==> config.mk <==
export PLATFORM = ihp-sg13g2
export DESIGN_NAME = mbscore_alu_mc
export DESIGN_NICKNAME = d
export VERILOG_FILES = /design/src/rtl/mbscore_alu_mc.sv
export SDC_FILE = /design/constraint.sdc
export NUM_CORES = 1
export LEC_CHECK = 0
export BUFFER_PORTS_ARGS = -buffer_cell sg13g2_buf_2
export CAP_MARGIN = 10
export CORE_MARGIN = 25
export CORE_UTILIZATION = 45
export DETAILED_ROUTE_END_ITERATION = 16
export MAX_ROUTING_LAYER = Metal4
export SYNTH_ARGS = -nofsm -noshare
export SYNTH_HDL_FRONTEND = slang
export SYNTH_SLANG_ARGS = --single-unit
==> constraint.sdc <==
create_clock -name clk -period 3.41 [get_ports clk]
set_clock_uncertainty 0.1 [all_clocks]
set_input_delay 0.682 -clock clk [delete_from_list [all_inputs] [get_ports clk]]
set_output_delay 0.682 -clock clk [all_outputs]
set_load 0.02 [all_outputs]
==> src/rtl/mbscore_alu_mc.sv <==
// MBScore execute-stage ALU: single-cycle logic/arith ops plus
// iterative MUL/MULHU/DIVU/REMU behind valid/ready handshakes.
module mbscore_alu_mc #(
  parameter int DATA_WIDTH = 32,
  parameter int OP_WIDTH   = 5
) (
  input  logic                  clk,
  input  logic                  rst,
  input  logic                  in_valid,
  output logic                  in_ready,
  input  logic [OP_WIDTH-1:0]   in_op,
  input  logic [DATA_WIDTH-1:0] in_a,
  input  logic [DATA_WIDTH-1:0] in_b,
  output logic                  out_valid,
  input  logic                  out_ready,
  output logic [DATA_WIDTH-1:0] out_data,
  output logic                  out_cf,
  output logic                  out_dz
);

  localparam int W       = DATA_WIDTH;
  localparam int SHAMT_W = $clog2(DATA_WIDTH);
  localparam int CNT_W   = $clog2(DATA_WIDTH);

  localparam logic [CNT_W-1:0] CNT_INIT = CNT_W'(DATA_WIDTH - 1);

  localparam logic [OP_WIDTH-1:0] OP_ADD   = OP_WIDTH'(0);
  localparam logic [OP_WIDTH-1:0] OP_ADDU  = OP_WIDTH'(1);
  localparam logic [OP_WIDTH-1:0] OP_SUB   = OP_WIDTH'(2);
  localparam logic [OP_WIDTH-1:0] OP_SUBU  = OP_WIDTH'(3);
  localparam logic [OP_WIDTH-1:0] OP_AND   = OP_WIDTH'(4);
  localparam logic [OP_WIDTH-1:0] OP_OR    = OP_WIDTH'(5);
  localparam logic [OP_WIDTH-1:0] OP_XOR   = OP_WIDTH'(6);
  localparam logic [OP_WIDTH-1:0] OP_NOR   = OP_WIDTH'(7);
  localparam logic [OP_WIDTH-1:0] OP_SLL   = OP_WIDTH'(8);
  localparam logic [OP_WIDTH-1:0] OP_SRL   = OP_WIDTH'(9);
  localparam logic [OP_WIDTH-1:0] OP_SRA   = OP_WIDTH'(10);
  localparam logic [OP_WIDTH-1:0] OP_EQ    = OP_WIDTH'(11);
  localparam logic [OP_WIDTH-1:0] OP_NE    = OP_WIDTH'(12);
  localparam logic [OP_WIDTH-1:0] OP_LT    = OP_WIDTH'(13);
  localparam logic [OP_WIDTH-1:0] OP_LTU   = OP_WIDTH'(14);
  localparam logic [OP_WIDTH-1:0] OP_MUL   = OP_WIDTH'(15);
  localparam logic [OP_WIDTH-1:0] OP_MULHU = OP_WIDTH'(16);
  localparam logic [OP_WIDTH-1:0] OP_DIVU  = OP_WIDTH'(17);
  localparam logic [OP_WIDTH-1:0] OP_REMU  = OP_WIDTH'(18);

  typedef enum logic [1:0] {
    S_IDLE,
    S_BUSY,
    S_DONE
  } state_e;

  state_e              state_q, state_d;
  logic [OP_WIDTH-1:0] op_q, op_d;
  logic [W-1:0]        b_q, b_d;
  logic [CNT_W-1:0]    cnt_q, cnt_d;
  logic [2*W-1:0]      acc_q, acc_d;
  logic [W-1:0]        res_q, res_d;
  logic                cf_q, cf_d;
  logic                dz_q, dz_d;

  logic                accept;
  logic                in_long;
  logic [W:0]          sum_w;
  logic [W:0]          diff_w;
  logic [SHAMT_W-1:0]  shamt;
  logic [W-1:0]        short_res;
  logic                short_cf;

  logic                op_div;
  logic                op_lo;
  logic [W:0]          mul_sum;
  logic [2*W-1:0]      mul_acc;
  logic [W:0]          rem_sh;
  logic [W:0]          div_try;
  logic [2*W-1:0]      div_acc;
  logic [2*W-1:0]      step_acc;

  assign in_ready  = (state_q == S_IDLE) ||
                     ((state_q == S_DONE) && out_ready);
  assign accept    = in_valid && in_ready;
  assign out_valid = (state_q == S_DONE);
  assign out_data  = res_q;
  assign out_cf    = cf_q;
  assign out_dz    = dz_q;

  assign in_long = (in_op == OP_MUL)  || (in_op == OP_MULHU) ||
                   (in_op == OP_DIVU) || (in_op == OP_REMU);

  always_comb begin
    sum_w     = {1'b0, in_a} + {1'b0, in_b};
    diff_w    = {1'b0, in_a} - {1'b0, in_b};
    shamt     = in_b[SHAMT_W-1:0];
    short_res = '0;
    short_cf  = 1'b0;
    unique case (in_op)
      OP_ADD:  {short_cf, short_res} = sum_w;
      OP_ADDU: short_res = sum_w[W-1:0];
      OP_SUB:  {short_cf, short_res} = diff_w;
      OP_SUBU: short_res = diff_w[W-1:0];
      OP_AND:  short_res = in_a & in_b;
      OP_OR:   short_res = in_a | in_b;
      OP_XOR:  short_res = in_a ^ in_b;
      OP_NOR:  short_res = ~(in_a | in_b);
      OP_SLL:  short_res = in_a << shamt;
      OP_SRL:  short_res = in_a >> shamt;
      OP_SRA:  short_res = W'($signed(in_a) >>> shamt);
      OP_EQ:   short_res = W'(in_a == in_b);
      OP_NE:   short_res = W'(in_a != in_b);
      OP_LT:   short_res = W'($signed(in_a) < $signed(in_b));
      OP_LTU:  short_res = W'(in_a < in_b);
      default: short_res = '0;
    endcase
  end

  // acc holds {hi, lo}: product halves for MUL, {remainder, quotient}
  // for DIV, so both finish with the result in the same slices.
  always_comb begin
    op_div  = (op_q == OP_DIVU) || (op_q == OP_REMU);
    op_lo   = (op_q == OP_MUL) || (op_q == OP_DIVU);
    mul_sum = {1'b0, acc_q[2*W-1:W]} +
              (acc_q[0] ? {1'b0, b_q} : '0);
    mul_acc = {mul_sum, acc_q[W-1:1]};
    rem_sh  = acc_q[2*W-1:W-1];
    div_try = rem_sh - {1'b0, b_q};
    if (div_try[W]) begin
      div_acc = {rem_sh[W-1:0], acc_q[W-2:0], 1'b0};
    end else begin
      div_acc = {div_try[W-1:0], acc_q[W-2:0], 1'b1};
    end
    step_acc = op_div ? div_acc : mul_acc;
  end

  always_comb begin
    state_d = state_q;
    op_d    = op_q;
    b_d     = b_q;
    cnt_d   = cnt_q;
    acc_d   = acc_q;
    res_d   = res_q;
    cf_d    = cf_q;
    dz_d    = dz_q;
    unique case (state_q)
      S_IDLE, S_DONE: begin
        if (accept) begin
          if (in_long) begin
            state_d = S_BUSY;
            op_d    = in_op;
            b_d     = in_b;
            cnt_d   = CNT_INIT;
            acc_d   = {{W{1'b0}}, in_a};
            cf_d    = 1'b0;
            dz_d    = 1'b0;
          end else begin
            state_d = S_DONE;
            res_d   = short_res;
            cf_d    = short_cf;
            dz_d    = 1'b0;
          end
        end else if (state_q == S_DONE && out_ready) begin
          state_d = S_IDLE;
        end
      end
      S_BUSY: begin
        if (op_div && b_q == '0) begin
          state_d = S_DONE;
          res_d   = (op_q == OP_DIVU) ? {W{1'b1}} : acc_q[W-1:0];
          dz_d    = 1'b1;
        end else begin
          acc_d = step_acc;
          cnt_d = cnt_q - 1'b1;
          if (cnt_q == '0) begin
            state_d = S_DONE;
            cnt_d   = '0;
            res_d   = op_lo ? step_acc[W-1:0] : step_acc[2*W-1:W];
          end
        end
      end
      default: state_d = S_IDLE;
    endcase
  end

  always_ff @(posedge clk) begin
    if (rst) begin
      state_q <= S_IDLE;
      op_q    <= '0;
      b_q     <= '0;
      cnt_q   <= '0;
      acc_q   <= '0;
      res_q   <= '0;
      cf_q    <= 1'b0;
      dz_q    <= 1'b0;
    end else begin
      state_q <= state_d;
      op_q    <= op_d;
      b_q     <= b_d;
      cnt_q   <= cnt_d;
      acc_q   <= acc_d;
      res_q   <= res_d;
      cf_q    <= cf_d;
      dz_q    <= dz_d;
    end
  end

endmodule

==> results of run 1 <==
## placed cells by master, fill, tap and decap left out, types with 54 or more instances in the layout
cell	instances
sg13g2_a21oi_1	377
sg13g2_a221oi_1	88
sg13g2_a22oi_1	122
sg13g2_and2_1	58
sg13g2_buf_1	535
sg13g2_buf_2	157
sg13g2_dfrbpq_1	135
sg13g2_inv_1	128
sg13g2_mux2_1	140
sg13g2_nand2_1	421
sg13g2_nand2b_1	79
sg13g2_nand3_1	89
sg13g2_nor2_1	423
sg13g2_nor2b_1	76
sg13g2_nor3_1	82
sg13g2_o21ai_1	361
sg13g2_tiehi	142
sg13g2_xnor2_1	116
sg13g2_xor2_1	54
## critical path: stages
cell and delay, ps:
sg13g2_buf_2 60, sg13g2_nor2b_1 80, sg13g2_o21ai_1 110, sg13g2_a21oi_1 110
sg13g2_nor3_2 150, sg13g2_nor4_2 70, sg13g2_buf_2 110, sg13g2_buf_1 90
sg13g2_a221oi_1 220, sg13g2_nor4_1 100, sg13g2_or4_1 290, sg13g2_o21ai_1 80
sg13g2_a22oi_1 160, sg13g2_nor4_1 220, sg13g2_nor4_2 90, sg13g2_buf_2 110
sg13g2_a221oi_1 200, sg13g2_nor3_1 100, sg13g2_o21ai_1 100, sg13g2_nand4_1 140
sg13g2_a21oi_1 120
## path summary, 6_finish.rpt
| check | startpoint | to | slack [ps] | cells after the start |
|---|---|---|---|---|
| max reg2reg | b_q[0]$_SDFFE_PP0P_ | out_data[20]$_SDFFE_PP0P_ | 150 | 21 |
| min | op_q[3]$_SDFFE_PP0P_ | op_q[3]$_SDFFE_PP0P_ | 210 | 2 |
| min reg2reg | op_q[3]$_SDFFE_PP0P_ | op_q[3]$_SDFFE_PP0P_ | 210 | 2 |
| max | in_a[2] | out_data[0]$_SDFFE_PP0P_ | 80 | 21 |
## cells by family after synthesis
logic type      after synthesis
mux                         146
simple gates               1429
xor+xnor                    170
compound gates             1016
other cells                   1
buf+inv                     548
flops                       142
## layout make-up
class                   instances  area, um2
clock buffers                  49       2223
clock inverters                14      76.20
fillers                      5369      41190
inverters                     116      635.0
multi-input cells            2761      27410
flip-flops and latches        142       6969
tie cells                     142       1031
repair buffers                705       5550
## through the flow
stage,std cells,power [mW],hold slack [ps],setup WS [ps],TNS (ps)
2_1_floorplan,3593,3.415,188.0,190.5,0
3_3_place_gp,3835,3.868,203.3,-123.8,-521.6
3_5_place_dp,3835,3.874,208.6,-163.5,-1070
4_1_cts,3898,6.727,214.2,30.77,0
5_1_grt,3929,6.997,233.0,-62.77,-111.3
6_report,3929,6.778,214.7,81.45,0
## layer usage
layer	vias to the layer above	track usage, %	share of wire, %
Metal2	12206	31.83	46
Metal4	0	1.512	11
Metal5	-	-	0
Metal1	12770	-	-
Metal3	1501	19.69	43
## state kept, by name, indices dropped and copies added (netlist names)
| name | count |
|---|---|
| acc_q | 64 |
| b_q | 32 |
| out_data | 32 |
| cnt_q | 5 |
| op_q | 5 |
| state_q | 2 |
| out_cf | 1 |
| out_dz | 1 |
## repair_timing
action                                  CTS  global route
gates cloned                              0             0
endpoints found under the setup margin    1            49
pin swaps                                 1            38
setup buffers                             0            32
resized for setup                         1            38
## power groups by stage
stage                     combinational, mW  clock, mW  sequential [mW]
final                                  1.54       2.86             2.38
after floorplan                        1.02          0             2.39
after detailed placement               1.48          0             2.39
after global routing                   1.66       2.95             2.39
after CTS                              1.49       2.86             2.38
after global placement                 1.47          0             2.39
==> results.md, run 1 <==
- The flow ran to the end, but the final reports show violations.
- The final reports fail on fanout limit.
- The number of antenna violations at the first check in global routing is 0.
- For this block, the initial DRC count from the detailed router was 2,458.
- The clock transition at the register clock pins on the worst setup and hold paths after CTS is 20 ps.
- The critical path capture point type is a register.
- The die footprint is 117,700 um2.
- The path type of the worst setup path is in2reg.
- The leakage component of the power is 2721 nW.
- The total wirelength of the detailed-routed design is 119,500 um.
- The maximum clock rate is 0.3004 GHz.
- The detail-routed via count per cell is 6.739.
- By area, the combinational part of the netlist is dominated by simple AND/OR/NAND/NOR gates.
- Setup violations remaining at the end of the flow were counted as 0.
- The overall global routing resource usage is 17.84%.
- The mux contribution to synthesized area is 7.115%.
- Averaged over all synthesized cells, the footprint is 11.19 um2.
- The clock passes through at most 3 buffers.
- Setup repair after global routing could not meet its margin everywhere.
- The data arrival time of the worst path is 3400 ps.
- The required arrival time at the worst endpoint is 3480 ps.
- The global-route wire length before repair is 176,900 um.
- The routed design uses 12,880 um of Metal4 wire.
- Ranked by instance count, the synthesized netlist is headed by 423 x sg13g2_nor2_1, 421 x sg13g2_nand2_1, 382 x sg13g2_a21oi_1.
- The congestion estimate from routability-driven global placement came to 0.7313.
- The share of total power consumed by net switching is 25.84%.
- The number of max-fanout violations in the final report is 1.
- During I/O placement, the number of pins put on the boundary was 109.
- TritonCTS built the clock tree.
- The final period utilization is 97.61%.
- For this run, the leading register cell type out of synthesis is sg13g2_dfrbpq_1.
- The share of total power dissipated in sequential elements is 35.1%.
- Combinational logic burns 22.7% of the power.
- The netlist area before placement is 38,640 um2.
- The clock group share of total power is 42.2%.
- In this run the remaining antenna-violating nets after routing total 0.
- By area the synthesized netlist is led by sg13g2_dfrbpq_1 18%, sg13g2_a21oi_1 9.0%, sg13g2_o21ai_1 8.5%.
- The fraction of layout instances using a drive strength above 1 is 6.745%.
- The number of global-route vias before repair is 24.75k.
- The clock tree root driver cell is sg13g2_buf_16.
- The remaining global-route overflow is 0.
- The region available for standard cell placement spans 85,080 um2.
- Once the floorplan was initialized, standard cells occupied 45.41% of the core.
- The most common cell in the netlist is sg13g2_nor2_1.
- For this design the ratio of total power to cell area is 154.4 nW/um2.
- The total number of tap cells is 0.
- The count of H-tree levels built during CTS is 5.
- Entering global routing, the biggest net connects 17 pins.
- The cell-internal power is 5.024 mW.
- The die extent in y is 343.0 um.
- After synthesis, the netlist uses 39 different library cells.
- The number of clock sinks seen by CTS is 142.
- The total number of vias is 26.48k.
- Summing the areas of all compound-gate instances in the mapped netlist gives 26.30% of the synthesized area.
- The number of detailed-routing iterations run before antenna repair is 5.
- The relative max-transition margin is 73.92%.
- The die is 343.0 um wide.
- The sequential share of the synthesized area is 18.01%.
- The area growth from synthesis to layout is 13.60%.
- The detailed placer's ending HPWL is 99,510 um.
- The number of clock buffers added by TritonCTS is 49.
- The number of nets at the end of the flow is 3,990.
- The analysis attributes to net switching a power of 1.751 mW.
- After Yosys synthesis, and, or, nand and nor cells account for 30.88% of the synthesized area.
- The worst path in the final design needs a cycle of 3329 ps, including I/O delays and setup.
- Synthesis produced a netlist whose cell count is 3,452.
- At the later pin of the worst-skew pair, clock insertion delay measures 300 ps.
- The reported max-cap violation count is 0.
- The post-synthesis share of cell area spent on xor and xnor gates is 6.387%.
- The final core area utilization is 51.59%.
- The worst voltage drop across the vdd grid is 4051 uV.
- In the routed design, unresolved DRC markers number 0.
- The average detailed-routed wire length per instance is 30.43 um.
- In the detailed route, the total length drawn on Metal3 is 51,240 um.
- The number of rows created at floorplan is 77.
- The placement-stage cell area is 41,200 um2.
- The actual slew at the worst max-slew pin is 653.9 ps.
- The largest fanout on the critical path is 6.
- The length of routed wiring on Metal2 is 55,420 um.
- The flip-flop and latch count after synthesis is 142.
- The area share of the leading cell type in the synthesized netlist is 18.01%.
- The number of failing hold endpoints at the final stage was 0.
- The total non-filler cell area in the finished layout is 43,890 um2.
- The kind of path behind the tightest hold check is reg2reg.
- The number of hold buffers added after CTS was 0.
- The largest total area in the synthesized netlist belongs to sg13g2_dfrbpq_1.
- STA classifies the critical path startpoint as an input port.
- The number of max-slew violations in the final report is 0.
- The warning count from the yosys run is 1.
- The number of antenna cells inserted is 0.
- The count of buffers added on input and output ports is 108.
Power figures use the tool's default switching activity.
==> run 2, diff against run 1 <==
--- a/config.mk
+++ b/config.mk
@@ -8,9 +8,10 @@
 export BUFFER_PORTS_ARGS = -buffer_cell sg13g2_buf_2
 export CAP_MARGIN = 10
 export CORE_MARGIN = 25
-export CORE_UTILIZATION = 45
+export CORE_UTILIZATION = 61
 export DETAILED_ROUTE_END_ITERATION = 16
 export MAX_ROUTING_LAYER = Metal4
+export PLACE_DENSITY = 0.79
 export SYNTH_ARGS = -nofsm -noshare
 export SYNTH_HDL_FRONTEND = slang
 export SYNTH_SLANG_ARGS = --single-unit
==> results.md, run 2 (same netlist as run 1, synthesis figures left out) <==
- Cells with a size suffix above 1 make up 6.670% of the layout.
- The area inside the core boundary is 62,630 um2.
- The area of the multi-input gates is 27,400 um2.
- The run finished, with violations left.
- For this design, the CTS-stage hold fixing added 0 buffers.
- The final non-filler cell total is 3,913.
- The source-to-sink clock delay at the later pin of the worst-skew pair is 380 ps.
- The clock drives 142 sinks.
- The worst hold path belongs to the class reg2reg.
- The number of detailed-routing iterations run before antenna repair is 5.
- The worst path uses 101.1% of the clock period.
- The clock transition at the register clock pins on the worst setup and hold paths after CTS is 30 ps.
- Summed over all layers, the global routing overflow is 0.
- The total CTS buffers is 49.
- The die extent in y is 301.7 um.
- The number of max-fanout violations in the final report is 1.
- Total power for the finished layout comes to 5.967 mW.
- The remaining antenna violation count is 0.
- Data arrives at the worst endpoint at 3600 ps.
- The total negative slack is -53.99 ps.
- The number of failing hold endpoints at the final stage is 0.
- The largest fanout on the critical path is 5.
- The clock tree root driver cell is sg13g2_buf_8.
- The total placed cells including tap cells is 3,778.
- After floorplanning, the core was divided into 66 placement rows.
- The number of global-route vias before repair was 25.26k.
- The CTS tree is done.
- The total power divided by cell area is 138.6 nW/um2.
- Counting I/O delays and the setup requirement, the final critical path takes 3448 ps.
- Compared with the post-synthesis result, the final layout area differs by 11.41%.
- The number of max-slew violations in the final report came to 0.
- The detailed placer's ending HPWL is 97,980 um.
- The violation count after the first detailed-route iteration is 3,313.
- CTS built an H-tree with a depth of 5.
- The total number of tap cells is 0.
- The category of the worst setup path launch point is a register.
- The number of antenna cells inserted is 0.
- The number of nets at the end of the flow is 3,974.
- The critical path is of the reg2reg type.
- The relative max-transition margin is 78.69%.
- Setup repair after global routing could not meet its margin everywhere.
- The width of the die is 301.7 um.
- The top cell types in the final layout, fill and taps aside, are 522 x sg13g2_buf_1, 423 x sg13g2_nor2_1, 421 x sg13g2_nand2_1.
- At the worst endpoint, the required time is 3560 ps.
- The register with the most flip-flops in the layout has 64 of them.
- Derived from the worst setup path, the maximum achievable clock frequency is 0.2900 GHz.
- The final weighted congestion in routability-driven placement is 0.8344.
- The commonest non-fill, non-tap cell in the layout is sg13g2_buf_1.
- The final critical-path setup slack is -38.01 ps.
- The total setup violations reported at the end of the flow is 2.
- The leakage component of the power is 1419 nW.
- The filler cell count in the final layout is 3,346.
- Across all layers, the routed design uses 28.06k vias.
- The slowest stage of the critical path belongs to the cell sg13g2_dfrbpq_2.
- Global routing used 22.78% of the available tracks.
- The detail-routed via count per cell is 7.170.
- Input and output buffers added on the ports amount to 108.
- The die footprint is 91,010 um2.
- Wires add up to 119,800 um.
- After detailed routing, the average wire length per cell comes to 30.63 um.
- The reported max-cap violation count is 0.
- At the placement stage, the worst setup path has a slack of -284.9 ps.
- The largest net degree at the start of global routing is 17.
- The number of antenna violations at the first check in global routing is 0.
- The first global-routing pass estimated 176,700 um of wire.
- In this design, the critical path's most frequently occurring cell is sg13g2_buf_1.
- The total DRC errors in the routed layout is 0.
- The maximum buffer depth of the clock tree is 3.
- Summing all flip-flop and latch instances after layout gives 6971 um2.
- The effective utilization at floorplan is 61.69%.
- The checks that failed: fanout limit, setup timing.
- Pin placement for this block handled 109 I/O pins.
- The worst voltage drop across the vdd grid is 4597 uV.
- The register with the most flip-flops in the final layout is acc_q.
- The critical path capture point type is a register.
- At the pin with the least slew margin, the transition time is 534.4 ps.
- The delay of the slowest cell on the worst path is 210 ps.
-- run 2: final cells by class --
cell class | instances | share of cell area (%)
Clock buffer | 49 | 3.494
Inverter | 116 | 1.479
Tie cell | 142 | 2.394
Sequential cell | 142 | 16.19
Multi-Input combinational cell | 2761 | 63.65
Clock inverter | 14 | 0.1770
Timing Repair Buffer | 689 | 12.61
-- run 2: worst max-delay path, delay by kind of cell, from the launching register on --
family | cells | cell delay, ps
AO/OA/AOI/OAI | 3 | 390
XOR/XNOR | 2 | 230
buffers and inverters | 27 | 2020
flip-flops | 1 | 210
multiplexers | 1 | 160
AND/OR/NAND/NOR | 2 | 180
-- run 2: path summary, 6_finish.rpt --
check                                         start                       end  slack (ps)  cells past startpoint
worst max register to register  b_q[1]$_SDFFE_PP0P_  out_data[2]$_SDFFE_PP0P_         -40                     35
worst min register to register  out_dz$_SDFFE_PP0P_       out_dz$_SDFFE_PP0P_         210                      2
worst max-delay path            b_q[1]$_SDFFE_PP0P_  out_data[2]$_SDFFE_PP0P_         -40                     35
worst min-delay path            out_dz$_SDFFE_PP0P_       out_dz$_SDFFE_PP0P_         210                      2
-- run 2: stage by stage --
step / util, % / cell area, um2 / hold WS [ps]
after floorplan: - / 39660 / 188.0
after global placement: 65.09 / 40770 / 197.4
after detailed placement: 65.09 / 40770 / 206.0
after CTS: 67.64 / 42360 / 213.8
after global routing: 68.73 / 43050 / 235.4
final: 68.73 / 43050 / 210.5
-- run 2: per-layer routing --
layer / vias to the layer above / routed length [um] / GRT usage [%]
Metal5: - / 0 / -
Metal1: 12734 / - / -
Metal4: 0 / 18100 / 2.381
Metal2: 12905 / 52670 / 41.50
Metal3: 2416 / 49070 / 24.11
-- run 2: where the power goes --
group | internal [mW] | total (mW) | switching [mW]
clock network | 1.40 | 2.05 | 0.645
registers | 2.34 | 2.37 | 0.0392
logic | 0.581 | 1.54 | 0.962
-- run 2: timing repair --
item / CTS / global route
gates resized for setup: 0 / 40
pin swaps: 0 / 52
setup endpoints to repair: 2 / 44
setup buffers: 2 / 70
==> run 3, diff against run 2 <==
--- a/config.mk
+++ b/config.mk
@@ -10,7 +10,6 @@
 export CORE_MARGIN = 25
 export CORE_UTILIZATION = 61
 export DETAILED_ROUTE_END_ITERATION = 16
-export MAX_ROUTING_LAYER = Metal4
 export PLACE_DENSITY = 0.79
 export SYNTH_ARGS = -nofsm -noshare
 export SYNTH_HDL_FRONTEND = slang
==> constraint.sdc (replaced) <==
create_clock -name clk -period 3.2 [get_ports clk]
set_clock_uncertainty 0.1 [all_clocks]
set_input_delay 0.64 -clock clk [delete_from_list [all_inputs] [get_ports clk]]
set_output_delay 0.64 -clock clk [all_outputs]
set_load 0.02 [all_outputs]
==> results.md, run 3 (same netlist as run 1, synthesis figures left out) <==
- The run finished, with violations left.
- The checks that failed: fanout limit, setup timing.
- During tapcell insertion the tool placed 0 well taps.
- The detail-routed via count per cell is 7.049.
- The largest fanout on the critical path is 4.
- The cell count of the worst reg-to-reg path is 22.
- After detailed routing, the total wire length is 122,100 um.
- The start point of the worst min-delay path is out_dz$_SDFFE_PP0P_.
- The total DRC errors in the routed layout is 0.
- The CTS tree is done.
- In this run the count of I/O pins placed on the die edge is 109.
- The register with the most flip-flops in the layout has 64 of them.
- Metal2 is the most crowded layer.
- The total number of vias is 28.49k.
- The maximum buffer depth of the clock tree is 3.
- The filler cell count in the final layout is 3,116.
- Leaving out fill and tap cells, the most frequent cell in the layout is sg13g2_buf_1.
- In this run the worst hold path is classified as reg2reg.
- The power consumption is 6.537 mW.
- The top cell types in the final layout, fill and taps aside, are 601 x sg13g2_buf_1, 415 x sg13g2_nor2_1, 404 x sg13g2_nand2_1.
- The total overflow left after global routing is 0.
- The wire-length estimate of the detail-placed layout is 99,540 um.
- The worst pin sits at a relative slew slack of 78.39%.
- Dividing the final minimum period by the clock period gives 103.7%.
- The number of global-route vias before repair is 25.54k.
- The largest register by flop count is acc_q.
- Row generation in the floorplan step produced 66 rows.
- The signal on the critical path passes through buf_8, a22oi_1, o21ai_1, nand4_1, buf_4, a221oi_1, buf_2, nand3b_1, a22oi_1, o21ai_1, a221oi_1, buf_1, a21o_1, nand3_1, o21ai_1, nand4_1, a221oi_1, a21o_1, buf_1, a21oi_2, o21ai_1, a21oi_1.
- Once detail routing completed, the nets flagged for antenna violations numbered 0.
- The actual slew at the worst max-slew pin is 541.8 ps.
- The die footprint is 91,010 um2.
- The number of max-fanout violations in the final report is 1.
- The total CTS buffers is 49.
- The total non-filler cell area in the finished layout is 44,680 um2.
- Based on the critical path, the design can be clocked at up to 0.3013 GHz.
- The Metal4 track utilization from global routing is 4.776%.
- The width of the die is 301.7 um.
- The number of failing hold endpoints at the final stage is 0.
- By startpoint and endpoint, the worst setup path is classified as reg2reg.
- The final weighted congestion in routability-driven placement is 0.6612.
- Measured along the y axis, the die boundary spans 301.7 um.
- Setup repair after global routing could not meet its margin everywhere.
- The reported max-cap violation count is 0.
- In this run the power density over the cells is 146.3 nW/um2.
- Entering global routing, the biggest net connects 17 pins.
- The data arrival time of the worst path is 3460 ps.
- The area growth from synthesis to layout is 15.65%.
- IR analysis of the VDD net gives a maximum drop of 6871 uV.
- Across all register-to-register paths, the minimum setup slack is -120 ps.
- The critical path capture point type is a register.
- The overall global routing resource usage is 16.68%.
- The placement-stage cell area is 41,750 um2.
- The most common cell type on the critical path is sg13g2_o21ai_1.
- Once routing completed, OpenROAD measured the worst setup slack at -118.9 ps.
- The number of detailed-routing iterations run before antenna repair is 5.
- The Metal3 track demand over resource in global routing is 23.40%.
- The first routing iteration left 3,359 violations.
- The number of nets at the end of the flow is 4,103.
- The area inside the core boundary is 62,630 um2.
- In the global route stage, Metal2 resource usage came out at 40.85%.
- The dominant delay contributor by cell family on the critical path is compound AO/OA/AOI/OAI gates.
- 0 antenna diodes ended up in the layout.
- The effective utilization at floorplan is 61.69%.
- The worst setup timing slack at the placement stage is -425.2 ps.
- The startpoint identified for the worst register-to-register timing path is b_q[1]$_SDFFE_PP0P_.
- The slowest cell on the critical path is sg13g2_dfrbpq_2.
- The worst hold path stage count is 2.
- The required arrival time at the worst endpoint is 3350 ps.
- The final core area utilization is 71.35%.
- Clock tree synthesis selected as its root buffer the cell sg13g2_buf_8.
- The count of buffer and inverter cells on the critical path is 5.
- For this run, the slowest stage of the critical path takes 200 ps.
- After clock tree synthesis, the clock-pin slew on the worst setup and hold paths is 30 ps.
- Dividing the detail-routed wire length by the instance count gives 30.22 um.
- The final critical-path required period is 3319 ps.
- The count of buffers from port buffering is 108.
- The category of the worst setup path launch point is a register.
- The total setup violations reported at the end of the flow is 10.
- The leakage component of the power is 1370 nW.
- The worst hold margin is 208.7 ps.
- The count of H-tree levels built during CTS is 5.
- The number of max-slew violations in the final report is 0.
- The fraction of layout instances using a drive strength above 1 is 9.104%.
- The number of antenna violations at the first check in global routing was 0.
- The clock reaches the later pin of the worst-skew pair after 380 ps.
- The destination of the worst hold path is out_dz$_SDFFE_PP0P_.
- The global-route wire length before repair is 177,800 um.
- The capture instance of the worst register-to-register path is out_data[31]$_SDFFE_PP0P_.
- The clock net in this run drives a total of 142 sinks.
==> run 3: worst max path at each step <==
| stage | start | to | slack (ps) | depth (start not counted) |
|---|---|---|---|---|
| final | b_q[1]$_SDFFE_PP0P_ | out_data[31]$_SDFFE_PP0P_ | -120 | 22 |
| after global routing | acc_q[32]$_SDFFE_PP0P_ | out_data[29]$_SDFFE_PP0P_ | -250 | 22 |
| after CTS | in_b[1] | out_data[30]$_SDFFE_PP0P_ | -20 | 20 |
| after detailed placement | in_b[1] | out_data[30]$_SDFFE_PP0P_ | -430 | 20 |
| after global placement | in_b[1] | out_data[30]$_SDFFE_PP0P_ | -250 | 20 |
| after floorplan | in_b[1] | out_data[30]$_SDFFE_PP0P_ | 20 | 21 |
==> run 3: routing by layer <==
layer   up-vias  wire [um]  part of all wire, %
Metal1    12986          -                    -
Metal2    12966      52540                   43
Metal3     2434      48180                   39
Metal4      106      20770                   17
Metal5        -        653                 0.53
==> run 3: final cells by class <==
cell class,count,area [um2],area share (%)
inverters,116,635.0,1.421
clock buffers,49,1504,3.366
tie cells,142,1031,2.306
flip-flops and latches,142,6971,15.60
repair buffers,818,6775,15.16
clock inverters,14,76.20,0.1705
multi-input cells,2761,27690,61.97
==> run 3: what timing repair did <==
item / 4_1_cts / 5_1_grt
hold buffers: 0 / 0
setup buffers: 14 / 61
pin swaps: 25 / 129
resized for setup: 19 / 116
endpoints found under the setup margin: 34 / 61
==> run 3: where the power goes <==
group,switching (mW),internal [mW]
logic,1.08,0.737
registers,0.0421,2.49
clock network,0.696,1.49
total,1.81,4.72
==> run 3: metrics by stage <==
stage | instances | TNS [ps]
after floorplan | 3593 | 0
after global placement | 3907 | -1892
after detailed placement | 3907 | -5300
after CTS | 3984 | -15.96
after global routing | 4042 | -4406
final | 4042 | -414.3
==> run 3: worst register-to-register path: stages (launching register included) <==
cell and delay [ps]:
sg13g2_dfrbpq_2 200, sg13g2_buf_8 90, sg13g2_a22oi_1 130, sg13g2_o21ai_1 140, sg13g2_nand4_1 80, sg13g2_buf_4 110, sg13g2_a221oi_1 90, sg13g2_buf_2 120
sg13g2_nand3b_1 110, sg13g2_a22oi_1 170, sg13g2_o21ai_1 150, sg13g2_a221oi_1 200, sg13g2_buf_1 130, sg13g2_a21o_1 120, sg13g2_nand3_1 140, sg13g2_o21ai_1 140
sg13g2_nand4_1 170, sg13g2_a221oi_1 200, sg13g2_a21o_1 200, sg13g2_buf_1 100, sg13g2_a21oi_2 70, sg13g2_o21ai_1 150, sg13g2_a21oi_1 100
